### src/rtl/ram_fifo_pkg.sv
// ram_fifo_pkg
// Shared constants and types for the ram_fifo_level FIFO family.
//   FIFO_STD / FIFO_FWFT : read-mode selectors for the FWFT parameter
//   DEF_AE_THRESH        : default almost-empty threshold
//   DEF_AF_MARGIN        : default almost-full distance below 2**ADDR_W
//   rd_src_e             : which register currently drives rdata
//   fifo_cap()           : total capacity, including the FWFT output stage
package ram_fifo_pkg;

    localparam int FIFO_STD      = 0;
    localparam int FIFO_FWFT     = 1;
    localparam int DEF_AE_THRESH = 2;
    localparam int DEF_AF_MARGIN = 2;

    typedef enum logic [1:0] {
        SRC_ZERO = 2'd0,  // nothing read since reset
        SRC_MEM  = 2'd1,  // RAM read register
        SRC_BYP  = 2'd2   // FWFT bypass register
    } rd_src_e;

    function automatic int fifo_cap(input int addr_w, input int fwft);
        return (1 << addr_w) + fwft;
    endfunction

endpackage

### src/rtl/ram_fifo_mem.sv
// ram_fifo_mem
// Simple dual-port RAM, 2**ADDR_W x WIDTH, with a registered read port.
// The array and the read register are not reset.
//   clk   : rising-edge clock
//   we    : write enable
//   waddr : write address
//   wdata : write data
//   re    : read enable; rdata updates only when re is high
//   raddr : read address
//   rdata : registered read data
module ram_fifo_mem #(
    parameter int WIDTH  = 8,
    parameter int ADDR_W = 9
) (
    input  logic              clk,
    input  logic              we,
    input  logic [ADDR_W-1:0] waddr,
    input  logic [WIDTH-1:0]  wdata,
    input  logic              re,
    input  logic [ADDR_W-1:0] raddr,
    output logic [WIDTH-1:0]  rdata
);

    logic [WIDTH-1:0] mem [2**ADDR_W];

    always_ff @(posedge clk) begin
        if (we) begin
            mem[waddr] <= wdata;
        end
        if (re) begin
            rdata <= mem[raddr];
        end
    end

endmodule

### src/rtl/ram_fifo_level.sv
// ram_fifo_level
// RAM-based FIFO with fill level, almost-full/almost-empty thresholds and
// overflow/underflow pulses. FWFT selects standard (registered pop) or
// first-word-fall-through reads; in FWFT mode the output stage is one entry.
//   clk          : rising-edge clock
//   res_n        : asynchronous active-low reset
//   shift_in     : push request
//   shift_out    : pop request
//   wdata        : push data
//   rdata        : read data
//   full         : level == capacity
//   empty        : level == 0
//   almost_full  : level >= AF_THRESH
//   almost_empty : level <= AE_THRESH
//   level        : current occupancy
//   overflow     : one-cycle pulse after a push while full
//   underflow    : one-cycle pulse after a pop while empty
module ram_fifo_level
    import ram_fifo_pkg::*;
#(
    parameter int WIDTH     = 8,
    parameter int ADDR_W    = 9,
    parameter int FWFT      = FIFO_STD,
    parameter int AF_THRESH = (2**ADDR_W) - DEF_AF_MARGIN,
    parameter int AE_THRESH = DEF_AE_THRESH
) (
    input  logic              clk,
    input  logic              res_n,
    input  logic              shift_in,
    input  logic              shift_out,
    input  logic [WIDTH-1:0]  wdata,
    output logic [WIDTH-1:0]  rdata,
    output logic              full,
    output logic              empty,
    output logic              almost_full,
    output logic              almost_empty,
    output logic [ADDR_W:0]   level,
    output logic              overflow,
    output logic              underflow
);

    localparam int CAP = fifo_cap(ADDR_W, FWFT);

    if (ADDR_W < 1 || AE_THRESH < 0 || AE_THRESH >= AF_THRESH || AF_THRESH > CAP) begin : g_bad_params
        $error("ram_fifo_level: illegal parameter combination");
    end

    localparam logic [ADDR_W:0] CAP_L = CAP[ADDR_W:0];
    localparam logic [ADDR_W:0] AF_L  = AF_THRESH[ADDR_W:0];
    localparam logic [ADDR_W:0] AE_L  = AE_THRESH[ADDR_W:0];
    localparam logic [ADDR_W:0] ONE   = {{ADDR_W{1'b0}}, 1'b1};

    // Pointers carry a wrap bit above the address so a full RAM is
    // distinguishable from an empty one.
    logic [ADDR_W:0]  wr_ptr;
    logic [ADDR_W:0]  rd_ptr;
    logic             ram_empty;
    logic             push_ok;
    logic             pop_ok;
    logic             mem_we;
    logic             mem_re;
    logic             stage_valid;
    logic             stage_load_ram;
    logic             stage_load_byp;
    logic             stage_drop;
    rd_src_e          rd_src;
    logic [WIDTH-1:0] byp_data;
    logic [WIDTH-1:0] mem_rdata;

    assign full         = (level == CAP_L);
    assign empty        = (level == '0);
    assign almost_full  = (level >= AF_L);
    assign almost_empty = (level <= AE_L);
    assign ram_empty    = (wr_ptr == rd_ptr);

    always_comb begin
        push_ok        = shift_in && !full;
        pop_ok         = shift_out && !empty;
        mem_we         = 1'b0;
        mem_re         = 1'b0;
        stage_load_ram = 1'b0;
        stage_load_byp = 1'b0;
        stage_drop     = 1'b0;
        if (FWFT == FIFO_FWFT) begin
            // The stage is invalid only while the RAM is empty, so a push
            // into that state goes straight to the stage and skips the RAM.
            if (!stage_valid || pop_ok) begin
                if (!ram_empty) begin
                    stage_load_ram = 1'b1;
                end else if (push_ok) begin
                    stage_load_byp = 1'b1;
                end else begin
                    stage_drop = 1'b1;
                end
            end
            mem_we = push_ok && !stage_load_byp;
            mem_re = stage_load_ram;
        end else begin
            mem_we = push_ok;
            mem_re = pop_ok;
        end
    end

    always_ff @(posedge clk or negedge res_n) begin
        if (!res_n) begin
            wr_ptr      <= '0;
            rd_ptr      <= '0;
            level       <= '0;
            overflow    <= 1'b0;
            underflow   <= 1'b0;
            stage_valid <= 1'b0;
            rd_src      <= SRC_ZERO;
            byp_data    <= '0;
        end else begin
            overflow  <= shift_in && full;
            underflow <= shift_out && empty;
            if (mem_we) begin
                wr_ptr <= wr_ptr + ONE;
            end
            if (mem_re) begin
                rd_ptr <= rd_ptr + ONE;
            end
            case ({push_ok, pop_ok})
                2'b10:   level <= level + ONE;
                2'b01:   level <= level - ONE;
                default: level <= level;
            endcase
            if (FWFT == FIFO_FWFT) begin
                if (stage_load_ram) begin
                    stage_valid <= 1'b1;
                    rd_src      <= SRC_MEM;
                end else if (stage_load_byp) begin
                    stage_valid <= 1'b1;
                    rd_src      <= SRC_BYP;
                    byp_data    <= wdata;
                end else if (stage_drop) begin
                    stage_valid <= 1'b0;
                end
            end else if (pop_ok) begin
                rd_src <= SRC_MEM;
            end
        end
    end

    // Both sources are registers that only change when selected, so rdata
    // holds its stale value whenever no reload happens.
    always_comb begin
        case (rd_src)
            SRC_MEM: rdata = mem_rdata;
            SRC_BYP: rdata = byp_data;
            default: rdata = '0;
        endcase
    end

    ram_fifo_mem #(
        .WIDTH  (WIDTH),
        .ADDR_W (ADDR_W)
    ) u_mem (
        .clk   (clk),
        .we    (mem_we),
        .waddr (wr_ptr[ADDR_W-1:0]),
        .wdata (wdata),
        .re    (mem_re),
        .raddr (rd_ptr[ADDR_W-1:0]),
        .rdata (mem_rdata)
    );

endmodule

### config.mk
export PLATFORM = ihp-sg13g2
export DESIGN_NAME = ram_fifo_level
export DESIGN_NICKNAME = d
export VERILOG_FILES = /design/src/rtl/ram_fifo_pkg.sv /design/src/rtl/ram_fifo_mem.sv /design/src/rtl/ram_fifo_level.sv
export SDC_FILE = /design/constraint.sdc
export NUM_CORES = 2
export LEC_CHECK = 0
export ABC_CLOCK_PERIOD_IN_PS = 2100
export BUFFER_PORTS_ARGS = -buffer_cell sg13g2_buf_2
export CORE_MARGIN = 20
export CORE_UTILIZATION = 50
export DETAILED_ROUTE_END_ITERATION = 6
export GPL_ROUTABILITY_DRIVEN = 0
export GPL_TIMING_DRIVEN = 0
export PLACE_DENSITY = 0.68
export SETUP_SLACK_MARGIN = 0.02
export SYNTH_ARGS = -nofsm -noshare
export SYNTH_HDL_FRONTEND = slang
export SYNTH_SLANG_ARGS = --single-unit
### constraint.sdc
create_clock -name clk -period 2.1 [get_ports clk]
set_input_delay 0.315 -clock clk [delete_from_list [all_inputs] [get_ports clk]]
set_output_delay 0.315 -clock clk [all_outputs]
set_load 0.01 [all_outputs]
==> flow_metrics.env <==
export IMPL_failed_checks="max-fanout violations, negative setup slack"
export IMPL_io_pins=36
export IMPL_num_vias=153000
export IMPL_wl_um=1560000
export IMPL_fill_cells=31300
export IMPL_crit_path_end="u_mem.rdata[6]"
export IMPL_drt_iter0_markers=23100
export IMPL_critPathLaunch="rd_ptr[2]"
export IMPL_drv_slew=0
export IMPL_grt_overflow=0
export IMPL_synth_distinct_cells=39
export IMPL_cts_made_buffers=714
export IMPL_finalSetupViolCount=3989
export IMPL_ir_worst_vdd_mv=32.7
export IMPL_hold_path_cell_count=1
export IMPL_p_int_mw=208
export IMPL_cp_cell_sequence="buf_8, buf_16, buf_16, buf_2, buf_2, nor2_1, buf_1, buf_2, a221oi_1, a22oi_1, o21ai_1, nand3_1, nand3_1, a22oi_1"
export IMPL_synth_area_per_cell_um2=26.6
export IMPL_die_width_um=888
export IMPL_final_area_um2=455000
export IMPL_ant_nets=0
export IMPL_combPwrFrac=0.398
export IMPL_ys_seq_area_frac=0.563
export IMPL_port_buffers=27
export IMPL_crit_fanout=13
export IMPL_period_minus_slack_ns=3.61
export IMPL_cellPowerDensity_nw_per_um2=689
export IMPL_antenna_found_initial=124
export IMPL_switching_power_mw=106
export IMPL_clockPowerShare=0.243
export IMPL_place_area_um2=399000
export IMPL_cts_htree_levels=7
export IMPL_tightest_slew_ns=1.05
export IMPL_ys_dominant_reg_cell="dfrbpq_1"
export IMPL_dieArea_um2=789000
export IMPL_period_share=1.72
export IMPL_fin_skew_ns=0.0311
export IMPL_reg2reg_depth=14
export IMPL_dp_final_hpwl_um=1210000
export IMPL_track_usage=0.243
export IMPL_cts_tree="done"
export IMPL_place_ws_ns=-6.42
export IMPL_cpPeakStageDelay_ns=0.54
export IMPL_area_growth_pct=26.5
export IMPL_syn_inst=13600
export IMPL_yosys_warnings=1
export IMPL_die_y_um=888
export IMPL_grt_pass1_wl_um=1880000
export IMPL_slowest_stage="a221oi_1"
export IMPL_pwr_share_seq=0.359
export IMPL_whs_ns=0.312
export IMPL_path_common_cell="buf_2"
export IMPL_cts_root_buf="buf_16"
export IMPL_clk_latency_ns=0.59
export IMPL_coreArea_um2=715000
export IMPL_first_pass_iters=7
export IMPL_cts_sinks=4135
export IMPL_drv_fanout=40
export IMPL_reg2reg_to="u_mem.rdata[6]"
export IMPL_layout_commonest_cell="mux2_1"
export IMPL_start_util=0.504
export IMPL_layout_setup_ws_ns=-1.51
export IMPL_vias_per_cell=7.60
export IMPL_rrSetupSlack_ns=-1.51
export IMPL_synthTopCellsByArea="dfrbpq_1 (56%), mux2_1 (21%), mux4_1 (9.6%), buf_8 (2.2%), buf_4 (1.7%)"
export IMPL_critPathRequiredTime_ns=2.54
export IMPL_grt_pass1_vias=136000
export IMPL_critPathKind="reg2reg"
export IMPL_clock_path_buffers=5
export IMPL_critPathCaptureType="register"
export IMPL_swShare=0.337
export IMPL_start_kind="register"
export IMPL_synth_seq_cells=4135
export IMPL_drv_cap=0
export IMPL_synth_top_cell_by_area="dfrbpq_1"
export IMPL_relSlewSlack=0.579
export IMPL_taps=0
export IMPL_path_clk_slew_ns=0.03
export IMPL_drc=0
export IMPL_drive_above_1_share=0.142
export IMPL_holdCritPathClass="reg2reg"
export IMPL_hold_violations=0
export IMPL_p_leak_nw=20100
export IMPL_grt_max_degree=17
export IMPL_rsz0062_at_grt="true"
export IMPL_max_freq_mhz=277
export IMPL_mostFrequentLayoutCells="mux2_1 (4,234), dfrbpq_1 (4,130), tiehi (4,104)"
export IMPL_syn_area_um2=360000
export IMPL_status="finished with violations"
export IMPL_yosysTopAreaCellShare=0.563
export IMPL_total_power_mw=314
export IMPL_reg2reg_from="rd_ptr[2]"
export IMPL_wl_per_cell_um=77.5
export IMPL_arrival_ns=4.05
export IMPL_nets=19900
export IMPL_rows=223
how the worst min path moves through the flow:
stage	end	start	slack (ns)
floorplan	u_mem.rdata[6]	u_mem.rdata[6]	0.27
CTS	u_mem.mem[98][7]	wdata[7]	0.22
detailed placement	u_mem.rdata[6]	u_mem.rdata[6]	0.29
global placement	u_mem.rdata[2]	u_mem.rdata[2]	0.29
global route	u_mem.mem[98][7]	wdata[7]	0.26
finish	level[2]	level[2]	0.31
worst max-delay path, delay by kind of cell (launching register included):
kind | cells | cell delay (ns)
simple gates | 3 | 0.54
compound gates | 4 | 1.16
flops | 1 | 0.19
buf+inv | 7 | 1.53
synth_stat cells (all sizes together) (5+ instances only):
library cell	n
buf	1630
dfrbpq	4135
a21o	27
a21oi	93
nand2	217
nor3	62
o21ai	503
nor2b	27
and4	7
nor2	636
a221oi	163
mux2	4237
xor2	6
or2	23
or4	5
nand3	133
a22oi	121
and2	41
xnor2	22
inv	23
nand4	43
nor4	28
mux4	904
or3	17
nand2b	439
logic make-up (layout without fill, tap and decap cells):
group,Yosys count,after routing,share of synthesized area
AO/OA/AOI/OAI,907,907,0.0262
XOR/XNOR,28,28,0.00113
buffers and inverters,1653,3897,0.0598
flip-flops,4135,4135,0.563
multiplexers,5141,5141,0.309
other,1,4279,0.0000202
AND/OR/NAND/NOR,1686,1686,0.0404
power by group through the flow:
stage / clock network, mW / registers, mW / logic [mW]
3_3_place_gp: 0 / 113 / 87.8
4_1_cts: 75.0 / 113 / 114
6_report: 76.3 / 113 / 125
3_5_place_dp: 0 / 113 / 102
5_1_grt: 77.9 / 113 / 120
2_1_floorplan: 0 / 113 / 39.4
sequential cells by signal (all words and copies together), names as in the netlist:
| register | count |
|---|---|
| level | 10 |
| overflow | 1 |
| rd_ptr | 9 |
| rd_src | 1 |
| u_mem.mem | 4096 |
| u_mem.rdata | 8 |
| underflow | 1 |
| wr_ptr | 9 |
area by class of cell:
type	instances	area, µm²	share of cell area
sequential	4135	203000	0.445
tie	4104	29800	0.0654
inverter	23	129	0.000283
buffer	1624	28100	0.0616
antenna	175	953	0.00209
timing repair buffer	1530	24800	0.0544
clock inverter	1	5.44	0.0000120
clock buffer	719	32600	0.0716
multi-input combinational	7762	136000	0.300
metal layers:
| layer | wire length (µm) | GRT usage |
|---|---|---|
| Metal5 | 98000 | 0.0440 |
| Metal4 | 258000 | 0.103 |
| Metal3 | 651000 | 0.384 |
| Metal2 | 550000 | 0.453 |
what timing repair did:
item / CTS / global route
endpoints found under the hold margin: 14 / 0
endpoints found under the setup margin: 4126 / 4125
pin swaps: 99 / 104
hold buffers: 5 / 0
resized for setup: 1547 / 639
setup buffers: 214 / 262
metrics by stage:
stage           TNS, ns   util  instances
2_1_floorplan         0      -      17700
3_3_place_gp   -1425.29  0.546      17700
3_5_place_dp   -1969.32  0.558      18700
4_1_cts        -1846.28  0.625      19600
5_1_grt        -1143.16  0.636      20000
6_report        -871.83  0.637      20100
No activity file was read; power rests on OpenSTA's default activity.
